--- src/rtl/dio_pin_engine_pkg.sv ---
// dio_pin_engine shared definitions
// Mode codes, synchroniser depth and field-slicing helper
package dio_pkg;

    localparam logic [2:0] MODE_CONST0 = 3'd0;
    localparam logic [2:0] MODE_CONST1 = 3'd1;
    localparam logic [2:0] MODE_PASS   = 3'd2;
    localparam logic [2:0] MODE_INV    = 3'd3;
    localparam logic [2:0] MODE_AND    = 3'd4;
    localparam logic [2:0] MODE_OR     = 3'd5;
    localparam logic [2:0] MODE_DIV    = 3'd6;
    localparam logic [2:0] MODE_PULSE  = 3'd7;

    localparam int SYNC_STAGES = 2;

    // Pull field idx of width w out of a flattened bus (LSB = field 0)
    function automatic logic [15:0] get_field(
        input logic [255:0] bus,
        input int           idx,
        input int           w
    );
        logic [255:0] s;
        logic [255:0] m;
        s = bus >> (idx * w);
        m = (256'(1) << w) - 256'(1);
        return 16'(s & m);
    endfunction

endpackage

--- src/rtl/dio_pin_engine_if.sv ---
// dio_pin_engine register-side bus
// Per-output configuration in, per-input status out
interface dio_pin_engine_if #(
    parameter int N_IN    = 8,
    parameter int N_OUT   = 8,
    parameter int SEL_W   = 4,
    parameter int PULSE_W = 8,
    parameter int COUNT_W = 16
);

    logic [3*N_OUT-1:0]     mode_cfg;
    logic [SEL_W*N_OUT-1:0] src_a_cfg;
    logic [SEL_W*N_OUT-1:0] src_b_cfg;
    logic [PULSE_W-1:0]     pulse_len;
    logic                   count_clr;
    logic [COUNT_W*N_IN-1:0] edge_count;
    logic [N_IN-1:0]        din_filt;

    modport master (
        output mode_cfg,
        output src_a_cfg,
        output src_b_cfg,
        output pulse_len,
        output count_clr,
        input  edge_count,
        input  din_filt
    );

    modport slave (
        input  mode_cfg,
        input  src_a_cfg,
        input  src_b_cfg,
        input  pulse_len,
        input  count_clr,
        output edge_count,
        output din_filt
    );

endinterface

--- src/rtl/dio_in_filter.sv ---
// dio_in_filter: one input pin
// Two-flop synchroniser, optional debounce, rising-edge detect
module dio_in_filter
    import dio_pkg::*;
#(
    parameter int DEBOUNCE_LEN = 0
) (
    input  logic clk,
    input  logic rst_n,
    input  logic din,
    output logic level,
    output logic rise
);

    logic [SYNC_STAGES-1:0] sync;
    logic                   synced;
    logic                   prev;

    assign synced = sync[SYNC_STAGES-1];

    // Metastability synchroniser for the asynchronous pin
    always_ff @(posedge clk or negedge rst_n) begin
        if (!rst_n) sync <= '0;
        else        sync <= {sync[SYNC_STAGES-2:0], din};
    end

    generate
        if (DEBOUNCE_LEN == 0) begin : g_bypass
            // No filtering: register the synced level once
            always_ff @(posedge clk or negedge rst_n) begin
                if (!rst_n) level <= 1'b0;
                else        level <= synced;
            end
        end else begin : g_debounce
            localparam int CW = $clog2(DEBOUNCE_LEN + 1);
            localparam logic [CW-1:0] LAST = CW'(DEBOUNCE_LEN - 1);

            logic [CW-1:0] cnt;

            // Accept a new level only after it has held for the full window
            always_ff @(posedge clk or negedge rst_n) begin
                if (!rst_n) begin
                    cnt   <= '0;
                    level <= 1'b0;
                end else if (synced != level) begin
                    if (cnt == LAST) begin
                        cnt   <= '0;
                        level <= synced;
                    end else begin
                        cnt <= cnt + 1'b1;
                    end
                end else begin
                    cnt <= '0;
                end
            end
        end
    endgenerate

    // Previous filtered level for edge detection
    always_ff @(posedge clk or negedge rst_n) begin
        if (!rst_n) prev <= 1'b0;
        else        prev <= level;
    end

    assign rise = level & ~prev;

endmodule

--- src/rtl/dio_pin_engine.sv ---
// dio_pin_engine: programmable digital-I/O pin processor
// Filtered inputs, edge counters, per-output mode muxes
module dio_pin_engine
    import dio_pkg::*;
#(
    parameter int N_IN         = 8,
    parameter int N_OUT        = 8,
    parameter int SEL_W        = 4,
    parameter int CNT_W        = 8,
    parameter int DEBOUNCE_LEN = 0,
    parameter int PULSE_W      = 8,
    parameter int COUNT_W      = 16
) (
    input  logic             clk,
    input  logic             reset,
    input  logic [N_IN-1:0]  din,
    output logic [N_OUT-1:0] dout,
    dio_pin_engine_if.slave  bus
);

    localparam int PAD_W  = 2 ** SEL_W;
    localparam int DIV_IW = (CNT_W > 1) ? $clog2(CNT_W) : 1;

    logic [1:0]         rst_q;
    logic               rst_n;
    logic [N_IN-1:0]    level;
    logic [N_IN-1:0]    rise;
    logic [PAD_W-1:0]   level_pad;
    logic [PAD_W-1:0]   rise_pad;
    logic [CNT_W-1:0]   div_cnt;
    logic [COUNT_W-1:0] cnt_q [N_IN];

    // Asynchronous assert, synchronous release of the internal reset
    always_ff @(posedge clk or negedge reset) begin
        if (!reset) rst_q <= '0;
        else        rst_q <= {rst_q[0], 1'b1};
    end

    assign rst_n = rst_q[1];

    genvar gi;
    generate
        for (gi = 0; gi < N_IN; gi++) begin : g_in
            dio_in_filter #(
                .DEBOUNCE_LEN(DEBOUNCE_LEN)
            ) u_filter (
                .clk  (clk),
                .rst_n(rst_n),
                .din  (din[gi]),
                .level(level[gi]),
                .rise (rise[gi])
            );

            assign bus.edge_count[gi*COUNT_W +: COUNT_W] = cnt_q[gi];
        end
    endgenerate

    assign bus.din_filt = level;

    // Zero-padded views so out-of-range selects read 0
    always_comb begin
        level_pad = '0;
        rise_pad  = '0;
        level_pad[N_IN-1:0] = level;
        rise_pad[N_IN-1:0]  = rise;
    end

    // Free-running divider source
    always_ff @(posedge clk or negedge rst_n) begin
        if (!rst_n) div_cnt <= '0;
        else        div_cnt <= div_cnt + 1'b1;
    end

    // Saturating rising-edge counters; clear dominates
    always_ff @(posedge clk or negedge rst_n) begin
        if (!rst_n) begin
            for (int i = 0; i < N_IN; i++) cnt_q[i] <= '0;
        end else begin
            for (int i = 0; i < N_IN; i++) begin
                if (bus.count_clr)
                    cnt_q[i] <= '0;
                else if (rise[i] && (cnt_q[i] != '1))
                    cnt_q[i] <= cnt_q[i] + 1'b1;
            end
        end
    end

    genvar go;
    generate
        for (go = 0; go < N_OUT; go++) begin : g_out
            logic [2:0]         mode;
            logic [SEL_W-1:0]   sa;
            logic [SEL_W-1:0]   sb;
            logic               a;
            logic               b;
            logic               ra;
            logic [DIV_IW-1:0]  di;
            logic [PULSE_W-1:0] tmr;
            logic [PULSE_W-1:0] tmr_nx;
            logic               term;
            logic               out_q;

            // Decode this output's fields and operands
            always_comb begin
                mode = 3'(get_field(256'(bus.mode_cfg), go, 3));
                sa   = SEL_W'(get_field(256'(bus.src_a_cfg), go, SEL_W));
                sb   = SEL_W'(get_field(256'(bus.src_b_cfg), go, SEL_W));
                a    = level_pad[sa];
                b    = level_pad[sb];
                ra   = rise_pad[sa];
                di   = DIV_IW'(int'(sa) % CNT_W);
            end

            // One-shot timer; idle outside pulse mode
            always_comb begin
                tmr_nx = '0;
                if (mode == MODE_PULSE) begin
                    if (ra)
                        tmr_nx = bus.pulse_len;
                    else if (tmr != '0)
                        tmr_nx = tmr - 1'b1;
                end
            end

            // Select the output term for the current mode
            always_comb begin
                term = 1'b0;
                unique case (mode)
                    MODE_CONST0: term = 1'b0;
                    MODE_CONST1: term = 1'b1;
                    MODE_PASS:   term = a;
                    MODE_INV:    term = ~a;
                    MODE_AND:    term = a & b;
                    MODE_OR:     term = a | b;
                    MODE_DIV:    term = div_cnt[di];
                    MODE_PULSE:  term = (tmr_nx != '0);
                    default:     term = 1'b0;
                endcase
            end

            // Register timer and pin output
            always_ff @(posedge clk or negedge rst_n) begin
                if (!rst_n) begin
                    tmr   <= '0;
                    out_q <= 1'b0;
                end else begin
                    tmr   <= tmr_nx;
                    out_q <= term;
                end
            end

            assign dout[go] = out_q;
        end
    endgenerate

endmodule

--- src/flat_wrapper.sv ---
// flat-port wrapper written by rule: the top's interface ports become plain ports
module dio_pin_engine_flat import dio_pkg::*;
#(
    parameter int N_IN         = 8,
    parameter int N_OUT        = 8,
    parameter int SEL_W        = 4,
    parameter int CNT_W        = 8,
    parameter int DEBOUNCE_LEN = 0,
    parameter int PULSE_W      = 8,
    parameter int COUNT_W      = 16
)
  (clk, reset, din, dout, bus_mode_cfg, bus_src_a_cfg, bus_src_b_cfg, bus_pulse_len, bus_count_clr, bus_edge_count, bus_din_filt);
  dio_pin_engine_if #(.N_IN(N_IN), .N_OUT(N_OUT), .SEL_W(SEL_W), .PULSE_W(PULSE_W), .COUNT_W(COUNT_W)) bus_i ();
  input  logic clk;
  input  logic reset;
  input  logic [N_IN-1:0] din;
  output logic [N_OUT-1:0] dout;
  input wire logic [$bits(bus_i.mode_cfg)-1:0] bus_mode_cfg;
  input wire logic [$bits(bus_i.src_a_cfg)-1:0] bus_src_a_cfg;
  input wire logic [$bits(bus_i.src_b_cfg)-1:0] bus_src_b_cfg;
  input wire logic [$bits(bus_i.pulse_len)-1:0] bus_pulse_len;
  input wire logic [$bits(bus_i.count_clr)-1:0] bus_count_clr;
  output wire logic [$bits(bus_i.edge_count)-1:0] bus_edge_count;
  output wire logic [$bits(bus_i.din_filt)-1:0] bus_din_filt;
  assign bus_i.mode_cfg = bus_mode_cfg;
  assign bus_i.src_a_cfg = bus_src_a_cfg;
  assign bus_i.src_b_cfg = bus_src_b_cfg;
  assign bus_i.pulse_len = bus_pulse_len;
  assign bus_i.count_clr = bus_count_clr;
  assign bus_edge_count = bus_i.edge_count;
  assign bus_din_filt = bus_i.din_filt;
  dio_pin_engine #(.N_IN(N_IN), .N_OUT(N_OUT), .SEL_W(SEL_W), .CNT_W(CNT_W), .DEBOUNCE_LEN(DEBOUNCE_LEN), .PULSE_W(PULSE_W), .COUNT_W(COUNT_W)) u_core (.clk(clk), .reset(reset), .din(din), .dout(dout), .bus(bus_i));
endmodule
--- config.mk ---
export PLATFORM = asap7
export DESIGN_NAME = dio_pin_engine_flat
export DESIGN_NICKNAME = d
export VERILOG_FILES = /design/src/rtl/dio_pin_engine_pkg.sv /design/src/rtl/dio_pin_engine_if.sv /design/src/rtl/dio_in_filter.sv /design/src/rtl/dio_pin_engine.sv /design/src/flat_wrapper.sv
export SDC_FILE = /design/constraint.sdc
export NUM_CORES = 1
export LEC_CHECK = 0
export ABC_AREA = 1
export BUFFER_PORTS_ARGS = -buffer_cell BUFx3_ASAP7_75t_R
export CORE_MARGIN = 2
export CORE_UTILIZATION = 65
export CORNER = BC
export DETAILED_ROUTE_END_ITERATION = 7
export GPL_ROUTABILITY_DRIVEN = 1
export PLACE_DENSITY_LB_ADDON = 0.08
export SLEW_MARGIN = 20
export SYNTH_ARGS = -nofsm -noshare
export SYNTH_HDL_FRONTEND = slang
export SYNTH_SLANG_ARGS = --single-unit
--- constraint.sdc ---
# times in ps, capacitances in fF
create_clock -name clk -period 1150 [get_ports clk]
set_input_delay 0 -clock clk [delete_from_list [all_inputs] [get_ports clk]]
set_output_delay 0 -clock clk [all_outputs]
set_load 0.5 [all_outputs]
--- asap7_excerpts/config.mk ---
# Excerpt of asap7/config.mk
# A value set with ?= is a default, which the design's own settings replace.
export DONT_USE_CELLS          = *x1p*_ASAP7* *xp*_ASAP7*
export DONT_USE_CELLS          += SDF* ICG*
export IO_PLACER_H             ?= M4
export IO_PLACER_V             ?= M5
export MIN_ROUTING_LAYER       ?= M2
export MIN_CLK_ROUTING_LAYER   ?= M4
export MAX_ROUTING_LAYER       ?= M7
--- asap7_excerpts/tech.lef ---
# Excerpt of asap7/lef/asap7_tech_1x_201209.lef
LAYER M1
  TYPE ROUTING ;
  DIRECTION VERTICAL ;
  PITCH 0.036 ;
  WIDTH 0.018 ;
END M1
LAYER M2
  TYPE ROUTING ;
  DIRECTION HORIZONTAL ;
  WIDTH 0.018 ;
  PITCH 0.045 0.036 ;
END M2
LAYER M3
  TYPE ROUTING ;
  DIRECTION VERTICAL ;
  PITCH 0.036 ;
  WIDTH 0.018 ;
END M3
LAYER M4
  TYPE ROUTING ;
  DIRECTION HORIZONTAL ;
  PITCH 0.048 ;
  WIDTH 0.024 ;
END M4
LAYER M5
  TYPE ROUTING ;
  DIRECTION VERTICAL ;
  PITCH 0.048 ;
  WIDTH 0.024 ;
END M5
LAYER M6
  TYPE ROUTING ;
  DIRECTION HORIZONTAL ;
  PITCH 0.064 ;
  WIDTH 0.032 ;
END M6
LAYER M7
  TYPE ROUTING ;
  DIRECTION VERTICAL ;
  PITCH 0.064 ;
  WIDTH 0.032 ;
  TYPE ROUTING ;
  DIRECTION VERTICAL ;
END M7
# Excerpt of asap7/lef/asap7sc7p5t_28_R_1x_220121a.lef
SITE asap7sc7p5t
  CLASS CORE ;
  SIZE 0.054 BY 0.270 ;
END asap7sc7p5t
--- asap7_excerpts/setRC.tcl ---
# Excerpt of asap7/setRC.tcl
# kohm/um and fF/um, for estimates until the routed wires are extracted.
set_layer_rc -layer M2 -resistance 4.62311E-02 -capacitance 1.84542E-01
set_layer_rc -layer M3 -resistance 3.63251E-02 -capacitance 1.53955E-01
set_layer_rc -layer M4 -resistance 2.03083E-02 -capacitance 1.89434E-01
set_layer_rc -layer M5 -resistance 1.93005E-02 -capacitance 1.71593E-01
set_layer_rc -layer M6 -resistance 1.18619E-02 -capacitance 1.76146E-01
set_layer_rc -layer M7 -resistance 1.25311E-02 -capacitance 1.47030E-01
set_wire_rc -signal -resistance 3.23151E-02 -capacitance 1.73323E-01
set_wire_rc -clock -resistance 5.13971E-02 -capacitance 1.44549E-01
--- asap7_excerpts/cells.lib ---
/* Parts of the Liberty data used for synthesis and timing (excerpt, values as in the source).
   Cells: for some kinds of gate, the type with the most instances after synthesis (run 1). It also
   covers part of the worst setup path after synthesis (run 1). Some of that path's arcs have their
   delay table, in full. All files have the units and conditions of the first. Everything else is
   left out. */
/* asap7/lib/NLDM/asap7sc7p5t_INVBUF_RVT_FF_nldm_220122.lib.gz */
library (asap7sc7p5t_INVBUF_RVT_FF_nldm_211120) {
  delay_model : table_lookup;
  capacitive_load_unit (1,ff);
  leakage_power_unit : "1pW";
  time_unit : "1ps";
  voltage_unit : "1V";
  nom_temperature : 0;
  nom_voltage : 0.77;
  operating_conditions (PVT_0P77V_0C) {
    process : 1;
    temperature : 0;
    voltage : 0.77;
  }
  cell (INVx1_ASAP7_75t_R) {
    area : 0.04374;
    leakage_power () {
      value : 32.6162;
    }
    pin (Y) {
      direction : output;
      function : "!A";
    }
    pin (A) {
      direction : input;
      capacitance : 0.683716;
      rise_capacitance : 0.683678;
      fall_capacitance : 0.683716;
    }
  }
}
/* asap7/lib/NLDM/asap7sc7p5t_SIMPLE_RVT_FF_nldm_211120.lib.gz */
library (asap7sc7p5t_SIMPLE_RVT_FF_nldm_250407) {
  lu_table_template (delay_template_7x7) {
    variable_1 : input_net_transition;
    variable_2 : total_output_net_capacitance;
  }
  cell (AND2x4_ASAP7_75t_R) {
    area : 0.1458;
    pin (Y) {
      direction : output;
      function : "(A * B)";
      timing () {
        related_pin : "A";
        timing_sense : positive_unate;
        timing_type : combinational;
        cell_rise (delay_template_7x7) {
          index_1 ("5, 10, 20, 40, 80, 160, 320");
          index_2 ("2.88, 5.76, 11.52, 23.04, 46.08, 92.16, 184.32");
          values ( \
            "14.1591, 16.6576, 20.9702, 28.8884, 44.2646, 74.8238, 135.855", \
            "15.1338, 17.6328, 21.9474, 29.8748, 45.2522, 75.8174, 136.846", \
            "16.8354, 19.3491, 23.6948, 31.6259, 47.0055, 77.5706, 138.591", \
            "19.2631, 21.8257, 26.2379, 34.2473, 49.6735, 80.2376, 141.254", \
            "22.5092, 25.1424, 29.6168, 37.6645, 53.1453, 83.7773, 144.788", \
            "26.2042, 29.0096, 33.6181, 41.7608, 57.2003, 87.833, 148.959", \
            "29.3374, 32.5218, 37.4749, 45.8641, 61.4765, 92.1453, 153.268" \
          );
        }
      }
    }
    pin (A) {
      direction : input;
      capacitance : 1.12829;
      rise_capacitance : 1.12829;
      fall_capacitance : 1.10568;
    }
    pin (B) {
      direction : input;
      capacitance : 1.0873;
      rise_capacitance : 1.08537;
      fall_capacitance : 1.0873;
    }
  }
  cell (NAND2x1_ASAP7_75t_R) {
    area : 0.08748;
    cell_leakage_power : 73.0228;
    leakage_power () {
      value : 73.0228;
    }
    pin (Y) {
      direction : output;
      function : "(!A) + (!B)";
      timing () {
        related_pin : "B";
        timing_sense : negative_unate;
        timing_type : combinational;
        cell_rise (delay_template_7x7) {
          index_1 ("5, 10, 20, 40, 80, 160, 320");
          index_2 ("0.72, 1.44, 2.88, 5.76, 11.52, 23.04, 46.08");
          values ( \
            "6.22961, 8.31209, 12.2772, 19.9626, 35.14, 65.3641, 125.764", \
            "7.80387, 9.91639, 13.8902, 21.6295, 36.8554, 67.1283, 127.512", \
            "10.0462, 12.84, 17.2648, 25.0184, 40.2995, 70.6058, 131.058", \
            "13.3297, 16.99, 22.7989, 31.8865, 47.2529, 77.6117, 138.115", \
            "18.2496, 23.0692, 30.6842, 42.7136, 61.0688, 91.7357, 152.261", \
            "25.8527, 32.0535, 42.1948, 58.0262, 82.2779, 119.461, 180.477", \
            "38.1517, 46.3585, 59.5284, 80.5217, 112.785, 161.697, 236.168" \
          );
        }
      }
    }
    pin (A) {
      direction : input;
      capacitance : 1.07898;
      rise_capacitance : 1.07898;
      fall_capacitance : 1.04531;
    }
    pin (B) {
      direction : input;
      capacitance : 1.08055;
      rise_capacitance : 1.07894;
      fall_capacitance : 1.08055;
    }
  }
  cell (NOR2x1_ASAP7_75t_R) {
    area : 0.08748;
    cell_leakage_power : 45.8729;
    leakage_power () {
      value : 45.8729;
    }
    pin (Y) {
      direction : output;
      function : "(!A * !B)";
    }
    pin (A) {
      direction : input;
      capacitance : 1.08944;
      rise_capacitance : 1.05275;
      fall_capacitance : 1.08944;
    }
    pin (B) {
      direction : input;
      capacitance : 1.10419;
      rise_capacitance : 1.10419;
      fall_capacitance : 1.10223;
    }
  }
}
/* asap7/lib/NLDM/asap7sc7p5t_SEQ_RVT_FF_nldm_220123.lib */
library (asap7sc7p5t_SEQ_RVT_FF_nldm_220123) {
  cell (DFFASRHQNx1_ASAP7_75t_R) {
    area : 0.37908;
    leakage_power () {
      value : 190.671;
    }
    pin (QN) {
      direction : output;
      function : "IQN";
    }
    pin (CLK) {
      direction : input;
      capacitance : 0.503152;
      rise_capacitance : 0.503152;
      fall_capacitance : 0.502958;
    }
    pin (D) {
      direction : input;
      capacitance : 0.623429;
      rise_capacitance : 0.623429;
      fall_capacitance : 0.620511;
    }
    pin (RESETN) {
      direction : input;
      capacitance : 0.802909;
      rise_capacitance : 0.802909;
      fall_capacitance : 0.800303;
    }
    pin (SETN) {
      direction : input;
      capacitance : 1.16446;
      rise_capacitance : 1.16211;
      fall_capacitance : 1.16446;
    }
    ff (IQN,IQNN) {
      clear : "!SETN";
      clocked_on : "CLK";
      next_state : "!D";
      preset : "!RESETN";
    }
  }
}
# ---- Cells and area after synthesis (run 1), for the excerpt's cell types
# lib_cell count total_area_um2
set synth_cells_by_type {}
lappend synth_cells_by_type {INVx1 288 12.597}
lappend synth_cells_by_type {NOR2x1 257 22.482}
lappend synth_cells_by_type {NAND2x1 254 22.220}
lappend synth_cells_by_type {DFFASRHQNx1 242 91.737}
lappend synth_cells_by_type {AND2x4 3 0.437}
lappend synth_cells_by_type {{types not in the excerpt (35)} 1242 131.934}
lappend synth_cells_by_type {{all cells} 2286 281.409}

# ---- Slew, load and delay along the worst setup path after synthesis (run 1)
# Ideal clock, no wire load.
dict set report synth_launch {
  path_kind {flip-flop to flip-flop}
  launch_clk_at_ps 0.0
}
# lib_cell pins edge_in_out in_slew_ps load_fF arc_delay_ps
set synth_path_arcs {}
lappend synth_path_arcs {DFFASRHQNx1 {CLK to QN} {rise to fall} 0.0 4.04 49.1}
lappend synth_path_arcs {NOR2x2 {A to Y} {fall to rise} 32.3 2.84 13.5}
lappend synth_path_arcs {AND2x4 {A to Y} {rise to rise} 17.4 3.93 17.3}
lappend synth_path_arcs {NAND2x2 {B to Y} {rise to fall} 10.0 5.47 10.9}
lappend synth_path_arcs {OR4x1 {A to Y} {fall to fall} 16.7 2.41 30.6}
lappend synth_path_arcs {INVx2 {A to Y} {fall to rise} 18.6 4.62 13.6}
lappend synth_path_arcs {AOI21x1 {A2 to Y} {rise to fall} 17.7 8.98 25.2}
lappend synth_path_arcs {NOR2x2 {B to Y} {fall to rise} 44.4 9.05 27.2}
lappend synth_path_arcs {NOR2x1 {B to Y} {rise to fall} 37.3 2.16 16.7}
lappend synth_path_arcs {NAND2x1 {B to Y} {fall to rise} 19.5 2.41 15.7}
lappend synth_path_arcs {INVx2 {A to Y} {rise to fall} 21.4 2.11 8.5}
lappend synth_path_arcs {NOR2x2 {A to Y} {fall to rise} 10.1 0.62 6.9}
dict set report synth_capture {
  t_arrival_ps 235.3
  required_ps 1135.0
  path_slack_ps 899.7
}

==> run summary, run 1 <==
cells after synthesis = 2286
H-tree Lvls = 1
R2R setup slack = 722 ps
pwr dens = 2310 nW/um^2
Fin. Hold Viols = 0
drc violations = 0
CP arrival = 492 ps
gpl congestion = 0.594
Starting Density = 0.661
cell internal pwr = 501 uW
startpoint class of the critical path = register
Sw Ratio = 0.370
outcome = finished clean
Yosys top cell area share = 0.326
slowest stage cell on the critical path = DFFASRHQNx1
Max Cap Violations = 0
final setup TNS = 0 ps
ANT nets after route = 0
Clk Latency, worst-skew pair = 79 ps
ys flop type = DFFASRHQNx1
share of post-route cells with drive strength above 1 = 0.311
CTS tree = built
Total Wirelength = 7220 um
crit path launch = u_core.g_in[7].u_filter.level$_DFF_PN0_
DR vias = 23161
Routed WL per cell = 2.24 um
Worst-path clk slew = 13 ps
Critical Path Max Stage Delay = 109 ps
Buf/Inv on CP = 7
leading area contributor after synthesis = DFFASRHQNx1
Longest Clk Path Bufs = 3
Netlist cell types = 40
final slew viol count = 0
kind of critical path = register to register
worst slew pin tran = 186 ps
Congestion Overflow GR = 0
Total Die Area = 615 um^2
I/O pin count = 251
top cells by area, synth = DFFASRHQNx1 (33%), OAI21x1 (8.7%), NOR2x1 (8.0%)
maximum vdd drop = 1.40 mV
1st-iter DRT viols = 585
slew margin rel. = 0.419
DR pass1 iterations = 4
Setup crit end = u_core.g_out[3].out_q$_DFF_PN0_
Mapped Avg Cell Area = 0.123 um^2
skew final = 6.86 ps
reg2reg path depth = 16
PortBufs = 250
P&R area growth vs syn = 22.2%
clock power share = 0.404
Post-synth top cells = INVx1 (288), NOR2x1 (257), NAND2x1 (254), DFFASRHQNx1 (242)
core area = 426 um^2
ys async rst share = 1.00
via density per instance = 7.20
yosys warns = 1
Final Setup Violations = 0
diodes inserted = 0
Max Fclk = 2.34 GHz
Top cell by count, worst path = BUFx2
clk root buf = BUFx4
Final min period = 428 ps
Post-DP HPWL = 5050 um
cell area after synthesis = 281 um^2
critical path data required time = 1215 ps
Hold WC Path Type = input pin to register
Tcrit/Tclk final = 0.372
num rows = 76
P_leak = 0.184 uW
Num CTS Buffers = 29
Seq/Total Area, Yosys = 0.326
P_sw = 294 uW
Total GRT Usage = 0.138
critical path, cell by cell = INVx1 > AOI21x1 > OAI21x1 > NAND2x1 > AOI21x1 > BUFx2 > BUFx2 > NAND2x2 > OAI21x1 > BUFx2 > OAI21x1 > NOR2x1 > BUFx2 > NAND3x1 > BUFx2 > BUFx2
Seq pwr share = 0.266
clock sinks = 242
postcts setup bufs = 0
Levels on crit path = 16
FF-to-FF Start = u_core.g_in[7].u_filter.level$_DFF_PN0_
first-pass GRT wire length = 11200 um
vias in the first global route = 21599
critical path peak fanout = 21
worst r2r dst = u_core.g_out[3].out_q$_DFF_PN0_
largest net degree at the start of global routing = 126
CP delay by family, top = buffers and inverters
cell with the most instances after synthesis = INVx1
Synth Register Bits = 242
Hold Slack = 1.74 ps
Final #Nets = 3150
Die Y = 24.8 um
Die Wd = 24.8 um
CP Capture Type = register
Combinational Power Share = 0.329
RSZ-0062 raised after global routing = false
[worst reg2reg max path, stage by stage, from the launching register on]
cell         delay [ps]
DFFASRHQNx1         109
INVx1                90
AOI21x1              25
OAI21x1              10
NAND2x1              12
AOI21x1               8
BUFx2                14
BUFx2                25
NAND2x2              23
OAI21x1              10
BUFx2                18
OAI21x1              12
NOR2x1                9
BUFx2                15
NAND3x1              10
BUFx2                15
BUFx2                12
[state kept, by name (all words and copies together), names as in the netlist]
register / flops
u_core.g_in.u_filter.prev: 8
u_core.g_out.tmr: 64
u_core.g_out.out_q: 8
u_core.g_in.u_filter.sync: 16
u_core.g_in.u_filter.level: 8
u_core.bus.edge_count: 128
u_core.rst_q: 2
u_core.div_cnt: 8
[power by group through the flow]
stage                     clock, uW  combinational [uW]  sequential [uW]
after floorplan                   0                 200              211
final                           322                 262              212
after global routing            333                 272              212
after global placement            0                 221              216
after CTS                       322                 257              212
after detailed placement          0                 223              216
[per-stage QoR]
stage | util | cells | instance area [um^2] | power, uW | worst slack, ps
6_report | 0.808 | 3218 | 344 | 795 | 722
2_1_floorplan | - | 2528 | 292 | 411 | 653
3_3_place_gp | 0.724 | 2801 | 308 | 437 | 786
5_1_grt | 0.808 | 3218 | 344 | 817 | 717
3_5_place_dp | 0.724 | 2801 | 308 | 440 | 783
4_1_cts | 0.807 | 3217 | 344 | 790 | 737
[layout make-up]
cell class,count,area (um^2)
flip-flops and latches,242,91.7
clock buffers,45,8.19
clock inverters,9,0.773
fillers,2051,81.7
multi-input cells,1599,165
well taps,152,4.43
inverters,311,14.2
repair buffers,617,49.0
tie cells,243,10.6
[layer usage]
metal,up-vias,wire [um],global-route usage
M1,8674,-,-
M2,12504,2200,0.291
M3,1735,3700,0.296
M4,246,1010,0.0471
M5,2,313,0.0363
M6,0,0,0
M7,-,0,0
[cell usage in the layout (no fill, tap or decap), types with 3 or more instances in the layout]
cell,synthesis,final
NOR3x1,6,6
OR4x1,7,7
INVx1,288,286
BUFx3,31,253
AOI211x1,20,20
AO21x1,210,210
AND2x4,3,3
NOR2x2,9,9
INVx4,3,7
TIEHIx1,1,243
AND2x2,124,124
OAI21x1,210,210
AND5x1,6,6
DFFASRHQNx1,242,242
AND4x1,13,13
OA21x2,58,58
OAI22x1,5,5
AND3x1,119,119
BUFx12,0,11
BUFx4,0,3
NAND3x1,83,83
INVx3,3,7
INVx5,1,3
INVx2,16,17
NAND2x1,254,254
NOR2x1,257,257
OA211x2,5,5
AOI21x1,143,143
OR3x1,5,5
NAND2x2,8,8
BUFx2,94,363
OR2x2,7,7
XOR2x2,37,37
BUFx8,0,30
[worst min-delay path by stage]
stage / startpoint / endpoint / cells past startpoint / slack [ps]
3_3_place_gp: reset / u_core.rst_q[0]$_DFF_PN0_ / 1 / -8
6_report: bus_src_a_cfg[22] / u_core.g_out[5].out_q$_DFF_PN0_ / 10 / 2
4_1_cts: bus_src_a_cfg[18] / u_core.g_out[4].out_q$_DFF_PN0_ / 10 / 0.009
5_1_grt: bus_src_a_cfg[27] / u_core.g_out[6].tmr[3]$_DFF_PN0_ / 7 / 1
3_5_place_dp: reset / u_core.rst_q[0]$_DFF_PN0_ / 1 / -8
2_1_floorplan: reset / u_core.rst_q[0]$_DFF_PN0_ / 0 / -17
[kinds of logic (layout without fill, tap and decap cells)]
| family | after synthesis | in the layout | synth area share |
|---|---|---|---|
| other | 1 | 243 | 0.000155 |
| xor gates and xnor gates | 39 | 39 | 0.0222 |
| DFF | 242 | 242 | 0.326 |
| buffers and inverters | 444 | 982 | 0.0878 |
| and+or+nand+nor | 903 | 903 | 0.310 |
| AOI/OAI and AO/OA | 657 | 657 | 0.253 |
[what timing repair did]
item,4_1_cts,5_1_grt
gates resized for setup,0,0
endpoints found under the setup margin,0,0
endpoints found under the hold margin,118,0
hold buffers,362,0
(Power assumes the default switching activity.)
==> run 2: changes to the inputs <==
Settings changed: CORE_UTILIZATION 65 to 60.
Clock period 1150 ps to 420 ps, I/O delays scaled along.
==> run summary, run 2 (same netlist as run 1, synthesis figures left out) <==
Clk Latency, worst-skew pair = 66 ps
core area = 461 um^2
P&R area growth vs syn = 18.5%
hold path depth = 7
P_leak = 0.176 uW
H-tree Lvls = 1
startpoint class of the critical path = register
slew margin rel. = 0.600
slowest stage cell on the critical path = DFFASRHQNx1
I/O pin count = 251
Num CTS Buffers = 15
CP arrival = 411 ps
critical path, cell by cell = INVx3 > NAND2x2 > NOR2x1 > NOR2x1 > OAI21x1 > INVx4 > NOR2x2 > INVx4 > OAI21x1 > BUFx2 > NOR2x2 > BUFx2 > NOR2x2 > BUFx2 > NAND3x2 > BUFx2
Die Y = 25.7 um
vias in the first global route = 20549
kind of critical path = register to register
GRT busiest layer = M2
M3 usage = 0.260
area of the multi-input gates = 165 um^2
ANT nets after route = 0
Worst-path clk slew = 17 ps
Total GRT Usage = 0.124
final setup margin = 60.2 ps
drc violations = 0
Routed WL per cell = 2.26 um
GR Util M2 = 0.268
Max Fclk = 2.78 GHz
gpl congestion = 0.602
clk root buf = BUFx8
Post-DP HPWL = 5170 um
Tcrit/Tclk final = 0.857
Fin. Hold Viols = 0
Top cell by count, worst path = BUFx2
diodes inserted = 0
Final min period = 360 ps
Max Cap Violations = 0
PortBufs = 250
pre-CTS setup slack = 103 ps
share of post-route cells with drive strength above 1 = 0.280
Final Setup Violations = 0
CP Capture Type = register
Longest Clk Path Bufs = 3
maximum vdd drop = 5.37 mV
fill cell count = 2444
RSZ-0062 raised after global routing = false
final slew viol count = 0
final setup TNS = 0 ps
postcts setup bufs = 0
max FFs per register = 128
1st-iter DRT viols = 465
CTS tree = built
worst slew pin tran = 128 ps
Total Wirelength = 6980 um
skew final = 7.90 ps
reg2reg path depth = 16
CP delay by family, top = buffers and inverters
largest net degree at the start of global routing = 112
cell area after layout = 333 um^2
Hold Slack = 2.51 ps
via density per instance = 7.17
clock sinks = 242
Gates resized, CTS repair = 0
global routing usage on M4 = 0.0453
Congestion Overflow GR = 0
final core occ = 0.724
most frequent cells in the layout = INVx1 (286), BUFx3 (263), NOR2x1 (257)
Register Area = 91.7 um^2
outcome = finished clean
critical path data required time = 471 ps
Critical Path Max Stage Delay = 71 ps
Final #Nets = 3035
DR vias = 22181
Starting Density = 0.611
num rows = 79
Die Wd = 25.7 um
Total Die Area = 658 um^2
Levels on crit path = 16
critical path peak fanout = 12
placed instance area = 310 um^2
Hold WC Path Type = input pin to register
DR pass1 iterations = 6
first-pass GRT wire length = 10900 um
pwr dens = 5710 nW/um^2
commonest non-fill, non-tap cell in the layout = INVx1
Buf/Inv on CP = 7
## run 2: cell count changes in the layout (fill, tap and decap cells not counted)
cell,change
BUFx6f,+3
INVx3,-1
BUFx12,-11
BUFx4,-3
INVx4,-2
BUFx16f,+12
BUFx3,+10
INVx5,+2
BUFx2,-114
BUFx8,-26
## run 2: stage by stage
stage / total power (uW) / instances
5_1_grt: 1970 / 3094
3_5_place_dp: 1210 / 2820
3_3_place_gp: 1200 / 2820
6_report: 1900 / 3094
2_1_floorplan: 1120 / 2528
4_1_cts: 1900 / 3093
## run 2: path summary, 6_finish.rpt
path	slack, ps	from	endpoint
setup / recovery	60	u_core.g_in[2].u_filter.level$_DFF_PN0_	u_core.g_out[7].out_q$_DFF_PN0_
hold / removal	3	bus_src_a_cfg[15]	u_core.g_out[3].tmr[5]$_DFF_PN0_
setup reg to reg	60	u_core.g_in[2].u_filter.level$_DFF_PN0_	u_core.g_out[7].out_q$_DFF_PN0_
hold reg to reg	24	u_core.g_in[7].u_filter.sync[1]$_DFF_PN0_	u_core.g_in[7].u_filter.level$_DFF_PN0_
max in group asynchronous	268	u_core.rst_q[1]$_DFF_PN0_	u_core.bus.edge_count[27]$_DFFE_PN0P_
min in group asynchronous	8	reset	u_core.rst_q[1]$_DFF_PN0_
## run 2: cell type report
class	instances	share of cell area
sequential	242	0.275
inverter	311	0.0426
clock inverter	8	0.00210
timing repair buffer	516	0.126
tap	158	0.0138
tie	243	0.0319
multi-input combinational	1599	0.495
clock buffer	17	0.0139
## run 2: layer usage
metal,part of all wire,vias to the layer above,routed length (um)
M7,0,-,0
M6,0,0,0
M5,0.042,0,292
M4,0.13,215,923
M3,0.50,1428,3500
M2,0.32,12109,2270
M1,-,8429,-
## run 2: worst reg2reg max path, stage delays in order (launching register included)
cell	delay (ps)
DFFASRHQNx1	71
INVx3	32
NAND2x2	42
NOR2x1	18
NOR2x1	11
OAI21x1	28
INVx4	20
NOR2x2	19
INVx4	11
OAI21x1	8
BUFx2	16
NOR2x2	6
BUFx2	16
NOR2x2	7
BUFx2	16
NAND3x2	12
BUFx2	14
## run 2: where the power goes
group | total, uW | leakage, uW | internal, uW | switching, uW
combinational | 693 | 0.146 | 270 | 423
clock | 640 | 0.00509 | 318 | 322
sequential | 569 | 0.0251 | 548 | 20.5
total | 1900 | 0.176 | 1140 | 766
## run 2: what timing repair did
item                                   CTS  global route
hold buffers                           248             0
setup endpoints to repair                0             0
endpoints found under the hold margin  116             0
